## src/rtl/fetch_pc_unit.sv

```systemverilog
// MIPS instruction-fetch stage: PC register, IF/ID register and a one-outstanding imem handshake.
// Optional PC_ALIGN_CHECK_EN adds a sticky pc_misalign output and word-aligns every loaded PC.
module fetch_pc_unit #(
  parameter logic [31:0] RESET_PC = 32'h0000_0000
) (
  input  logic        clk,
  input  logic        reset,
  input  logic [31:0] next_pc,
  input  logic        pc_src,
  input  logic        stall,
  output logic        imem_req,
  output logic [31:0] imem_addr,
  input  logic        imem_ack,
  input  logic [31:0] imem_rdata,
  output logic [31:0] pc,
  output logic [31:0] pc_plus4,
  output logic        if_id_valid,
  output logic [31:0] if_id_instr,
  output logic [31:0] if_id_pc_plus4
`ifdef PC_ALIGN_CHECK_EN
  ,
  output logic        pc_misalign
`endif
);

  typedef enum logic [1:0] {
    IDLE,
    REQ,
    DRAIN,
    HOLD
  } state_e;

  state_e      state_q, state_d;
  logic [31:0] pc_q, pc_d;
  logic        valid_q, valid_d;
  logic [31:0] instr_q, instr_d;
  logic [31:0] ifpp4_q, ifpp4_d;
  logic [31:0] buf_q, buf_d;
  logic [31:0] tgt_q, tgt_d;
  logic [31:0] pc_load;

  logic pc_ld_next, pc_ld_tgt, ifid_ld_mem, ifid_ld_buf, ifid_clr, buf_ld, tgt_ld;

`ifdef PC_ALIGN_CHECK_EN
  logic misalign_q, misalign_d;
  assign pc_load = {next_pc[31:2], 2'b00};
`else
  assign pc_load = next_pc;
`endif

  assign pc_plus4 = pc_q + 32'd4;

  always_ff @(posedge clk or posedge reset) begin
    if (reset) state_q <= IDLE;
    else       state_q <= state_d;
  end

  always_comb begin
    state_d = state_q;
    unique case (state_q)
      IDLE:  state_d = REQ;
      REQ: begin
        if (imem_ack) state_d = (!pc_src && stall) ? HOLD : REQ;
        else if (pc_src) state_d = DRAIN;
      end
      DRAIN: if (imem_ack) state_d = REQ;
      HOLD:  if (pc_src || !stall) state_d = REQ;
      default: state_d = IDLE;
    endcase
  end

  always_comb begin
    imem_req    = 1'b0;
    pc_ld_next  = 1'b0;
    pc_ld_tgt   = 1'b0;
    ifid_ld_mem = 1'b0;
    ifid_ld_buf = 1'b0;
    ifid_clr    = 1'b0;
    buf_ld      = 1'b0;
    tgt_ld      = 1'b0;
    unique case (state_q)
      REQ: begin
        imem_req = 1'b1;
        if (imem_ack) begin
          if (pc_src) begin
            pc_ld_next = 1'b1;
            ifid_clr   = 1'b1;
          end else if (stall) begin
            buf_ld = 1'b1;
          end else begin
            ifid_ld_mem = 1'b1;
            pc_ld_next  = 1'b1;
          end
        end else if (pc_src) begin
          tgt_ld   = 1'b1;
          ifid_clr = 1'b1;
        end else if (!stall) begin
          ifid_clr = 1'b1;
        end
      end
      // The old request is still in flight; its response is dropped and the target takes over.
      DRAIN: begin
        imem_req = 1'b1;
        if (imem_ack) pc_ld_tgt = 1'b1;
      end
      HOLD: begin
        if (pc_src) begin
          pc_ld_next = 1'b1;
          ifid_clr   = 1'b1;
        end else if (!stall) begin
          ifid_ld_buf = 1'b1;
          pc_ld_next  = 1'b1;
        end
      end
      default: ;
    endcase
  end

  always_comb begin
    pc_d    = pc_q;
    valid_d = valid_q;
    instr_d = instr_q;
    ifpp4_d = ifpp4_q;
    buf_d   = buf_q;
    tgt_d   = tgt_q;
    if (pc_ld_next) pc_d = pc_load;
    if (pc_ld_tgt)  pc_d = tgt_q;
    if (tgt_ld)     tgt_d = pc_load;
    if (buf_ld)     buf_d = imem_rdata;
    if (ifid_clr)   valid_d = 1'b0;
    if (ifid_ld_mem || ifid_ld_buf) begin
      valid_d = 1'b1;
      instr_d = ifid_ld_mem ? imem_rdata : buf_q;
      ifpp4_d = pc_plus4;
    end
  end

  always_ff @(posedge clk or posedge reset) begin
    if (reset) begin
      pc_q    <= RESET_PC;
      valid_q <= 1'b0;
      instr_q <= '0;
      ifpp4_q <= '0;
      buf_q   <= '0;
      tgt_q   <= '0;
    end else begin
      pc_q    <= pc_d;
      valid_q <= valid_d;
      instr_q <= instr_d;
      ifpp4_q <= ifpp4_d;
      buf_q   <= buf_d;
      tgt_q   <= tgt_d;
    end
  end

`ifdef PC_ALIGN_CHECK_EN
  // Flagged when next_pc is captured, whether loaded directly or latched as a redirect target.
  assign misalign_d = misalign_q | ((pc_ld_next | tgt_ld) & (next_pc[1:0] != 2'b00));

  always_ff @(posedge clk or posedge reset) begin
    if (reset) misalign_q <= 1'b0;
    else       misalign_q <= misalign_d;
  end

  assign pc_misalign = misalign_q;
`endif

  assign imem_addr      = pc_q;
  assign pc             = pc_q;
  assign if_id_valid    = valid_q;
  assign if_id_instr    = instr_q;
  assign if_id_pc_plus4 = ifpp4_q;

endmodule

```

## config.mk

```make
export PLATFORM = asap7
export DESIGN_NAME = fetch_pc_unit
export DESIGN_NICKNAME = d
export VERILOG_FILES = /design/src/rtl/fetch_pc_unit.sv
export SDC_FILE = /design/constraint.sdc
export NUM_CORES = 1
export LEC_CHECK = 0
export ABC_AREA = 1
export BUFFER_PORTS_ARGS = -buffer_cell BUFx3_ASAP7_75t_R
export CORE_AREA = 1 1 21.2 21.4
export CORNER = BC
export CTS_CLUSTER_SIZE = 30
export DETAILED_ROUTE_END_ITERATION = 7
export DIE_AREA = 0 0 22.2 22.4
export PLACE_DENSITY_LB_ADDON = 0.25
export RECOVER_POWER = 100
export SYNTH_ARGS = -nofsm -noshare
export SYNTH_HDL_FRONTEND = slang
export SYNTH_SLANG_ARGS = --single-unit
```

## constraint.sdc

```tcl
# times in ps, capacitances in fF
create_clock -name clk -period 345 [get_ports clk]
set_clock_uncertainty 5 [all_clocks]
set_input_delay 51.75 -clock clk [delete_from_list [all_inputs] [get_ports clk]]
set_output_delay 51.75 -clock clk [all_outputs]
set_load 5 [all_outputs]
```

==> flow_metrics.py, run 1 <==
metrics = {
    "cells_and_area": {
        "final-instance-count-excl-fill": 1534,
        "fillers": 2176,
        "multi_input_area_um2": 57.43,
        "regArea_um2": 61.79,
        "nNetsFinal": 1440,
        "synthToLayoutAreaGrowth_pct": 25.93,
        "number_of_antenna_diodes": 0,
        "post_route_cells_drive_above_1_share_pct": 35.19,
    },
    "logic_synthesis": {
        "synth_top_flop_cell": "DFFASRHQNx1_ASAP7_75t_R",
        "count_of_mapped_cells_out_of_synthesis": 962,
        "fraction_of_synthesis_flops_using_an_asynchronous_set_or_reset_pin_pct": 100.0,
        "xor_xnor_share_of_the_synthesized_area_pct": 2.440,
        "syn-mean-instance-area_um2": 0.1373,
        "yosys_warnings": 1,
        "yosys_register_bits": 163,
        "synth-compound-area-share_pct": 18.84,
        "synth-simple-area-share_pct": 22.35,
        "synth_comb_area_leader": "simple AND/OR/NAND/NOR gates",
        "synth_sequential_area_ratio_pct": 46.80,
        "post_synth_fa_ha_maj_area_fraction_pct": 0,
        "post_synth_instance_area_um2": 132.0,
        "count_of_different_cell_masters_after_synthesis": 28,
    },
    "detailed_routing": {
        "drt_first_pass_iters": 4,
        "drc": 0,
        "initial_drt_markers": 234,
        "drt-wirelength-per-cell_um": 2.091,
        "final_antenna_net_count": 0,
        "vias": 9602,
        "post_drt_via_cell_ratio": 6.259,
        "wirelength_mm": 3.207,
    },
    "critical_path": {
        "worst_path_most_repeated_cell": "NAND2x1_ASAP7_75t_R",
        "cp_data_arrival_time_ps": 271,
        "crit_path_cell_trace": "NOR2x1 > NAND2x1 > NOR2x2 > NAND2x1 > INVx1 > NAND2x1 > NAND2x1 > INVx1 > BUFx3",
        "crit_path_top_delay_cell": "DFFASRHQNx1_ASAP7_75t_R",
        "critPathLaunchType": "flop",
        "worst_path_dominant_cell_family": "simple AND/OR/NAND/NOR gates",
        "timing.critical_path.to_type": "primary output",
        "cp.required_ps": 288,
        "cp_max_fo": 6,
        "criticalPathCategory": "reg -> out",
        "cp_slowest_stage_delay_ps": 61,
        "worst-path-buf-inv": 3,
    },
    "floorplan": {
        "coreArea_um2": 407.9,
        "die_width_um": 22.20,
        "rows": 75,
        "initial_cell_density_of_the_core_pct": 32.37,
        "floorplan.io_pins": 231,
        "floorplan.die.height_um": 22.40,
        "die_area_um2": 497.3,
    },
    "power_and_ir_drop": {
        "report.power.total_mw": 4.690,
        "power.leakage_nw": 78.15,
        "power.switching_mw": 2.060,
        "ir_worst_vdd_v": 0.007545,
        "combinationalPowerShare_pct": 52.1,
        "power_per_cell_area_nw_per_um2": 28210,
        "power.share.clock_pct": 14.2,
        "share_seq_of_total_power_pct": 33.7,
        "cellInternalPower_mw": 2.630,
        "sw_frac_of_total_pct": 43.92,
    },
    "timing": {
        "layout_worst_path_cycle_share_pct": 95.02,
        "max_freq_mhz": 3051,
        "timing.final.crit_period_ps": 327.8,
        "final_hold_viol_count": 0,
        "worst_slew_margin_rel_pct": 27.14,
        "final_critical_path_setup_slack_ps": 17.20,
        "setup_total_negative_slack_ps": 0,
        "slew_viol_final": 0,
        "report.final.setup_viol": 0,
        "worstMarginPinSlew_ps": 233.1,
        "rsz0062_at_grt": "false",
    },
    "cts": {
        "htree_depth": 4,
        "ctsRootBufferMaster": "BUFx4_ASAP7_75t_R",
        "clock_latency_ps": 67,
        "clk_pin_slew_ps": 13,
        "cts.path.max_buffers": 2,
        "cts_tree": "done",
        "cts-buffers-inserted": 17,
        "clkSinkCount": 163,
    },
    "place": {
        "place_hpwl_mm": 2.434,
        "numPlacedInstances": 1434,
        "i_o_buffers": 230,
        "placement.setup.worst_slack_ps": 78.70,
        "routability_cong": 0.5695,
    },
    "global_routing": {
        "number_of_global_route_vias_before_repair": 8889,
        "globalRoutem4Util_pct": 2.360,
        "grt_first_pass_wirelength_mm": 4.934,
        "m2_grt_util_pct": 18.59,
        "grt_util_all_layers_pct": 7.966,
        "grt_most_used_layer": "M2",
        "grt_start_max_net_pins": 49,
        "groute.layer.m3.usage_pct": 15.44,
        "global_route.overflow_total": 0,
    },
    "run_status": {
        "status": "completed",
    },
    "job": {
        "timing.max_cap.violations": 0,
    },
    "worst_hold_path": {
        "min_path_type": "in -> reg",
    },
}
==> cell type report <==
type / instances / area share [%]
Clock buffer: 24 / 2.710
Inverter: 129 / 3.446
Tap cell: 150 / 2.631
Multi-Input combinational cell: 582 / 34.54
Tie cell: 163 / 4.288
Clock inverter: 8 / 0.5875
Sequential cell: 163 / 37.16
Timing Repair Buffer: 315 / 14.64
==> cells in the mapped netlist, types with 2 or more instances <==
library cell             count  share of area (%)
AND2x2_ASAP7_75t_R           7               0.46
AND3x1_ASAP7_75t_R           3               0.20
AO21x1_ASAP7_75t_R          85                5.6
AO22x1_ASAP7_75t_R          31                3.1
AOI21x1_ASAP7_75t_R         14                1.2
AOI22x1_ASAP7_75t_R          2               0.22
BUFx2_ASAP7_75t_R           65                3.6
BUFx3_ASAP7_75t_R           17                1.1
BUFx4f_ASAP7_75t_R           4               0.35
DFFASRHQNx1_ASAP7_75t_R    163                 47
INVx1_ASAP7_75t_R          122                4.0
INVx2_ASAP7_75t_R            6               0.27
NAND2x1_ASAP7_75t_R        145                9.6
NAND2x2_ASAP7_75t_R          6               0.66
NAND3x1_ASAP7_75t_R          6               0.73
NOR2x1_ASAP7_75t_R         138                9.1
NOR2x2_ASAP7_75t_R           5               0.55
NOR3x1_ASAP7_75t_R           6               0.73
OA21x2_ASAP7_75t_R          96                7.4
OAI21x1_ASAP7_75t_R         12                1.1
OR2x2_ASAP7_75t_R            4               0.27
XOR2x2_ASAP7_75t_R          19                2.3
==> per-stage QoR <==
stage | hold WS (ps) | utilization [%] | instance area, um^2
2_1_floorplan | 32.88 | - | 139.1
3_3_place_gp | 34.40 | 38.97 | 158.9
3_5_place_dp | 35.21 | 38.97 | 158.9
4_1_cts | 2.416 | 41.49 | 169.2
5_1_grt | 0.9458 | 40.77 | 166.3
6_report | 5.566 | 40.77 | 166.3
==> path summary, 6_finish.rpt <==
kind,startpoint,endpoint,slack (ps),cells past startpoint
min in group asynchronous,reset,state_q[1],52,3
max in group asynchronous,reset,if_id_pc_plus4[25],133,4
hold reg to reg,if_id_instr[31],if_id_instr[31],36,1
hold / removal,imem_rdata[7],buf_q[7],6,3
setup reg to reg,state_q[0],imem_addr[10],19,7
setup / recovery,imem_addr[7],pc_plus4[26],17,9
==> layout by cell type, fill, tap and decap left out, types with 14 or more instances in the layout <==
cell                     netlist  layout
BUFx2_ASAP7_75t_R             65     231
DFFASRHQNx1_ASAP7_75t_R      163     163
TIEHIx1_ASAP7_75t_R            1     163
NAND2x1_ASAP7_75t_R          145     147
NOR2x1_ASAP7_75t_R           138     139
INVx1_ASAP7_75t_R            122     124
OA21x2_ASAP7_75t_R            96      96
AO21x1_ASAP7_75t_R            85      85
BUFx3_ASAP7_75t_R             17      84
AO22x1_ASAP7_75t_R            31      31
XOR2x2_ASAP7_75t_R            19      19
BUFx10_ASAP7_75t_R             0      16
AOI21x1_ASAP7_75t_R           14      14
==> registers in the layout, indices dropped and copies added, names as in the netlist <==
name            count
imem_addr          32
if_id_pc_plus4     32
if_id_valid         1
state_q             2
buf_q              32
if_id_instr        32
tgt_q              32
==> cell families (layout without fill, tap and decap cells) <==
logic type      after synthesis  after routing
simple gates                320            320
xor+xnor                     20             20
compound gates              242            242
buf+inv                     216            476
flops                       163            163
other cells                   1            163
==> timing repair <==
item                       CTS  global route
setup buffers                0             2
resized for setup            0             0
hold endpoints to repair    96             0
setup endpoints to repair    0             2
hold buffers                66             0
==> power by group through the flow <==
stage | combinational [mW] | clock, mW | sequential, mW
finish | 2.44 | 0.668 | 1.58
global route | 2.55 | 0.703 | 1.60
CTS | 2.61 | 0.682 | 1.59
detailed placement | 2.58 | 0 | 1.60
global placement | 2.58 | 0 | 1.60
floorplan | 1.96 | 0 | 1.54
==> routing by layer <==
metal | routed length [um] | vias up
M1 | - | 3625
M2 | 1301 | 5308
M3 | 1545 | 482
M4 | 216 | 187
M5 | 143 | 0
M6 | 0 | 0
M7 | 0 | -
==> worst register-to-register path, stage delays in order (launching register included) <==
cell and delay [ps]:
DFFASRHQNx1_ASAP7_75t_R 50, INVx1_ASAP7_75t_R 22, NOR2x1_ASAP7_75t_R 16, NAND2x1_ASAP7_75t_R 58, OAI21x1_ASAP7_75t_R 46, BUFx2_ASAP7_75t_R 63
NOR2x1_ASAP7_75t_R 38, AO21x1_ASAP7_75t_R 15
(Power assumes the default switching activity.)
==> run 2, diff against run 1 <==
- CORE_AREA: 1 1 21.2 21.4 -> 1 1 17.4 17.6
- DIE_AREA: 0 0 22.2 22.4 -> 0 0 18.4 18.6
==> flow_metrics.py, run 2 (synthesized netlist as in run 1, its figures left out) <==
metrics = {
    "floorplan": {
        "coreArea_um2": 269.5,
        "floorplan.die.height_um": 18.60,
        "rows": 61,
        "initial_cell_density_of_the_core_pct": 49.00,
        "die_width_um": 18.40,
        "floorplan.io_pins": 231,
        "die_area_um2": 342.2,
    },
    "cells_and_area": {
        "fillers": 1542,
        "number_of_antenna_diodes": 0,
        "highest_count_cells_in_the_layout_ignoring_fill_and_taps": "BUFx2_ASAP7_75t_R (224), DFFASRHQNx1_ASAP7_75t_R (163), TIEHIx1_ASAP7_75t_R (163)",
        "nNetsFinal": 1432,
        "layout_commonest_cell": "BUFx2_ASAP7_75t_R",
        "synthToLayoutAreaGrowth_pct": 25.92,
        "post_route_cells_drive_above_1_share_pct": 34.96,
        "final_util_pct": 61.69,
    },
    "timing": {
        "worst_slew_margin_rel_pct": 0.05671,
        "layout_worst_path_cycle_share_pct": 96.35,
        "final_hold_viol_count": 0,
        "slew_viol_final": 0,
        "report.final.setup_viol": 0,
        "worstMarginPinSlew_ps": 319.8,
        "timing.final.crit_period_ps": 332.4,
        "max_freq_mhz": 3008,
        "setup_total_negative_slack_ps": 0,
        "rsz0062_at_grt": "false",
    },
    "detailed_routing": {
        "wirelength_mm": 2.829,
        "post_drt_via_cell_ratio": 6.375,
        "initial_drt_markers": 234,
        "final_antenna_net_count": 0,
        "drt-wirelength-per-cell_um": 1.889,
        "route.m4.wl_um": 244,
        "drt_first_pass_iters": 3,
        "m2_wl_mm": 1.131,
        "drc": 0,
        "vias": 9550,
        "m3_layer_wire_length_in_the_routed_design_mm": 1.344,
    },
    "job": {
        "timing.max_cap.violations": 0,
    },
    "global_routing": {
        "number_of_global_route_vias_before_repair": 8669,
        "grt_first_pass_wirelength_mm": 4.469,
        "grt_util_all_layers_pct": 9.968,
        "grt_start_max_net_pins": 94,
        "global_route.overflow_total": 0,
    },
    "critical_path": {
        "worst_path_dominant_cell_family": "simple AND/OR/NAND/NOR gates",
        "critPathLaunchType": "flop",
        "cp_slowest_stage_delay_ps": 60,
        "cp.required_ps": 288,
        "cp_max_fo": 6,
        "crit_path_cell_trace": "NOR2x2 > NAND2x1 > NOR2x2 > NAND3x1 > XOR2x2 > INVx1 > BUFx2",
        "criticalPathCategory": "reg -> out",
        "crit_path_top_delay_cell": "DFFASRHQNx1_ASAP7_75t_R",
        "worst-path-buf-inv": 2,
        "timing.critical_path.to_type": "primary output",
        "worst_path_most_repeated_cell": "NOR2x2_ASAP7_75t_R",
        "cp_data_arrival_time_ps": 276,
    },
    "cts": {
        "cts_tree": "done",
        "clkSinkCount": 163,
        "clock_latency_ps": 65,
        "ctsRootBufferMaster": "BUFx4_ASAP7_75t_R",
        "post_cts.repair.setup_buffers": 0,
        "htree_depth": 4,
        "clk_pin_slew_ps": 15,
        "cts-buffers-inserted": 17,
        "postCtsResizedCells": 0,
        "cts.path.max_buffers": 2,
    },
    "place": {
        "place_hpwl_mm": 2.099,
        "i_o_buffers": 230,
        "routability_cong": 0.5416,
    },
    "power_and_ir_drop": {
        "report.power.total_mw": 4.660,
        "ir_worst_vdd_v": 0.01298,
        "power_per_cell_area_nw_per_um2": 28030,
        "power.leakage_nw": 77.51,
    },
    "worst_hold_path": {
        "min_path_type": "in -> reg",
    },
    "run_status": {
        "status": "completed",
    },
}
==> run 2: changes by cell type in the layout (fill, tap and decap cells not counted), moves of 2 or more <==
cell	change
CKINVDCx6p67_ASAP7_75t_R	+4
CKINVDCx5p33_ASAP7_75t_R	+2
BUFx12_ASAP7_75t_R	-2
BUFx3_ASAP7_75t_R	-3
BUFx2_ASAP7_75t_R	-7
BUFx8_ASAP7_75t_R	-2
==> run 2: metal layers <==
| metal | part of all wire [%] | GRT usage, % | vias up |
|---|---|---|---|
| M3 | 48 | 19.30 | 630 |
| M4 | 8.6 | 2.314 | 148 |
| M1 | - | - | 3609 |
| M5 | 3.9 | 2.709 | 0 |
| M2 | 40 | 24.88 | 5163 |
| M7 | 0 | 0 | - |
| M6 | 0 | 0 | 0 |
==> run 2: repair_timing <==
| item | CTS | global route |
|---|---|---|
| setup endpoints to repair | 0 | 0 |
| hold buffers | 65 | 0 |
| endpoints found under the hold margin | 84 | 0 |
==> run 2: power by group <==
part | leakage [nW] | switching, mW | internal (mW)
Combinational | 53.4 | 1.43 | 1.01
Clock | 4.68 | 0.329 | 0.324
Sequential | 19.4 | 0.326 | 1.25
Total | 77.5 | 2.08 | 2.58
==> run 2: area by class of cell <==
type                            instances  area, um^2  area share, %
Tie cell                              163       7.130          4.288
Tap cell                              122       3.558          2.140
Multi-Input combinational cell        582       57.55          34.61
Clock inverter                         14       3.251          1.956
Timing Repair Buffer                  307       23.71          14.26
Inverter                              129       5.730          3.446
Clock buffer                           18       3.543          2.131
Sequential cell                       163       61.79          37.17
==> run 2: worst paths after layout <==
check	startpoint	endpoint	slack [ps]	cells past startpoint
setup / recovery	imem_addr[2]	pc_plus4[25]	13	7
hold / removal	pc_src	state_q[1]	1	3
setup reg to reg	state_q[1]	if_id_instr[24]	49	5
hold reg to reg	if_id_instr[31]	if_id_instr[31]	35	1
max in group asynchronous	reset	imem_addr[22]	120	4
min in group asynchronous	reset	if_id_instr[13]	49	3
==> run 2: worst reg2reg max path, stage by stage, from the launching register on <==
cell and delay [ps]:
DFFASRHQNx1_ASAP7_75t_R 60, AO21x1_ASAP7_75t_R 29, NOR2x2_ASAP7_75t_R 11, BUFx6f_ASAP7_75t_R 24, OA21x2_ASAP7_75t_R 140, AO22x1_ASAP7_75t_R 20
==> run 2: per-stage QoR <==
stage               hold slack (ps)  setup WS (ps)  area, um^2  cells
finish                        1.287          12.59       166.3   1498
global route                 0.6419          2.382       166.3   1498
CTS                          0.6552          15.57       169.2   1498
detailed placement            35.27          83.60       157.7   1401
global placement              35.59          85.87       157.7   1401
floorplan                     32.88          85.15       139.1   1124
==> run 3, diff against run 2 <==
- PLACE_DENSITY: unset -> 0.82
- PLACE_DENSITY_LB_ADDON: 0.25 -> unset
==> flow_metrics.py, run 3 (synthesized netlist as in run 1, its figures left out) <==
metrics = {
    "place": {
        "i_o_buffers": 230,
        "placement.setup.worst_slack_ps": 83.47,
        "place_hpwl_mm": 2.209,
        "routability_cong": 0.5572,
        "numPlacedInstances": 1406,
    },
    "worst_hold_path": {
        "worst_hold_path.endpoint": "state_q[1]",
        "worstHoldPathCells": 3,
        "min_path_type": "in -> reg",
        "min-delay-start": "pc_src",
    },
    "cts": {
        "clock_latency_ps": 64,
        "cts_tree": "done",
        "htree_depth": 4,
        "clkSinkCount": 163,
        "ctsRootBufferMaster": "BUFx4_ASAP7_75t_R",
        "post_cts.repair.setup_buffers": 0,
        "cts.path.max_buffers": 2,
        "cts-buffers-inserted": 17,
        "clk_pin_slew_ps": 14,
    },
    "detailed_routing": {
        "drc": 0,
        "wirelength_mm": 2.927,
        "drt-wirelength-per-cell_um": 1.950,
        "final_antenna_net_count": 0,
        "route.m4.wl_um": 282,
        "vias": 9631,
        "initial_drt_markers": 224,
        "m2_wl_mm": 1.037,
        "m3_layer_wire_length_in_the_routed_design_mm": 1.452,
        "drt_first_pass_iters": 4,
        "post_drt_via_cell_ratio": 6.416,
    },
    "global_routing": {
        "global_route.overflow_total": 0,
        "grt_util_all_layers_pct": 10.30,
        "grt_start_max_net_pins": 65,
        "number_of_global_route_vias_before_repair": 9100,
        "grt_first_pass_wirelength_mm": 4.562,
    },
    "floorplan": {
        "floorplan.die.height_um": 18.60,
        "initial_cell_density_of_the_core_pct": 49.00,
        "rows": 61,
        "die_area_um2": 342.2,
        "coreArea_um2": 269.5,
        "floorplan.io_pins": 231,
        "die_width_um": 18.40,
    },
    "power_and_ir_drop": {
        "ir_worst_vdd_v": 0.01246,
        "power_per_cell_area_nw_per_um2": 28320,
        "power.leakage_nw": 77.58,
    },
    "critical_path": {
        "reg_to_reg_start": "state_q[0]",
        "worst-path-buf-inv": 2,
        "cp_slowest_stage_delay_ps": 59,
        "cp.required_ps": 288,
        "reg2reg_depth": 6,
        "crit_path_cell_trace": "NOR2x2 > NAND2x2 > NOR2x2 > NAND2x1 > OAI21x1 > NAND2x1 > INVx1 > BUFx2",
        "worst_path_dominant_cell_family": "simple AND/OR/NAND/NOR gates",
        "timing.critical_path.to_type": "primary output",
        "cp_data_arrival_time_ps": 273,
        "critical_r2r_capture": "buf_q[23]",
        "cp_max_fo": 6,
        "rrSetupSlack_ps": 40,
        "critPathLaunchType": "flop",
        "crit_path_top_delay_cell": "DFFASRHQNx1_ASAP7_75t_R",
        "criticalPathCategory": "reg -> out",
    },
    "cells_and_area": {
        "nNetsFinal": 1436,
        "synthToLayoutAreaGrowth_pct": 25.11,
        "fillers": 1468,
        "highest_count_cells_in_the_layout_ignoring_fill_and_taps": "BUFx2_ASAP7_75t_R (231), DFFASRHQNx1_ASAP7_75t_R (163), TIEHIx1_ASAP7_75t_R (163)",
        "layout_commonest_cell": "BUFx2_ASAP7_75t_R",
        "post_route_cells_drive_above_1_share_pct": 35.03,
        "number_of_antenna_diodes": 0,
        "final-instance-count-excl-fill": 1501,
    },
    "timing": {
        "timing.final.crit_period_ps": 330.0,
        "worstMarginPinSlew_ps": 389.7,
        "setup_total_negative_slack_ps": 0,
        "worst_slew_margin_rel_pct": -21.78,
        "layout_worst_path_cycle_share_pct": 95.66,
        "slew_viol_final": 59,
        "final_hold_viol_count": 0,
        "max_freq_mhz": 3030,
        "report.final.setup_viol": 0,
        "rsz0062_at_grt": "false",
        "final_critical_path_setup_slack_ps": 14.96,
    },
    "run_status": {
        "violations": "capacitance limit, slew limit",
        "status": "finished, violations left",
    },
    "job": {
        "timing.max_cap.violations": 1,
    },
}
-- run 3: layout make-up --
| class | count | area (um^2) | share of cell area [%] |
|---|---|---|---|
| Clock buffer | 23 | 4.389 | 2.657 |
| Inverter | 129 | 5.730 | 3.469 |
| Timing Repair Buffer | 311 | 23.93 | 14.48 |
| Clock inverter | 8 | 1.181 | 0.7149 |
| Sequential cell | 163 | 61.79 | 37.41 |
| Tap cell | 122 | 3.558 | 2.154 |
| Tie cell | 163 | 7.130 | 4.316 |
| Multi-Input combinational cell | 582 | 57.49 | 34.80 |
-- run 3: metal layers --
metal	up-vias	part of all wire [%]	GRT usage [%]
M1	3615	-	-
M2	5155	35	23.08
M3	674	50	21.29
M4	179	9.6	2.596
M5	4	5.2	3.656
M6	4	0	0
M7	-	0.034	0
-- run 3: report_power, final --
part	leakage, nW	switching [mW]	internal [mW]	total [mW]
logic	53.5	1.44	1.00	2.44
clock network	4.73	0.286	0.368	0.654
registers	19.4	0.329	1.25	1.58
total	77.6	2.06	2.62	4.68
-- run 3: how the worst max path moves through the flow --
stage	from	to	slack, ps	depth (start not counted)
2_1_floorplan	imem_addr[2]	pc_plus4[20]	85	6
3_3_place_gp	imem_addr[2]	pc_plus4[20]	86	7
6_report	imem_addr[2]	pc_plus4[22]	15	8
5_1_grt	imem_addr[2]	pc_plus4[26]	6	9
4_1_cts	imem_addr[2]	pc_plus4[20]	16	7
3_5_place_dp	imem_addr[2]	pc_plus4[20]	83	7
-- run 3: through the flow --
stage	utilization, %	hold slack (ps)	cell area (um^2)	power [mW]
final	61.30	2.127	165.2	4.678
after global routing	61.30	-0.5018	165.2	4.814
after CTS	62.41	1.364	168.2	4.838
after detailed placement	58.61	34.93	157.9	4.167
after global placement	58.61	34.42	157.9	4.141
after floorplan	-	32.88	139.1	3.497
-- run 3: timing repair --
item,CTS,global route
hold buffers,64,0
resized for setup,0,0
endpoints found under the hold margin,65,0
-- run 3: worst min-delay path, stage by stage --
cell,delay [ps]
BUFx3_ASAP7_75t_R,13
NAND2x1_ASAP7_75t_R,10
AOI22x1_ASAP7_75t_R,8
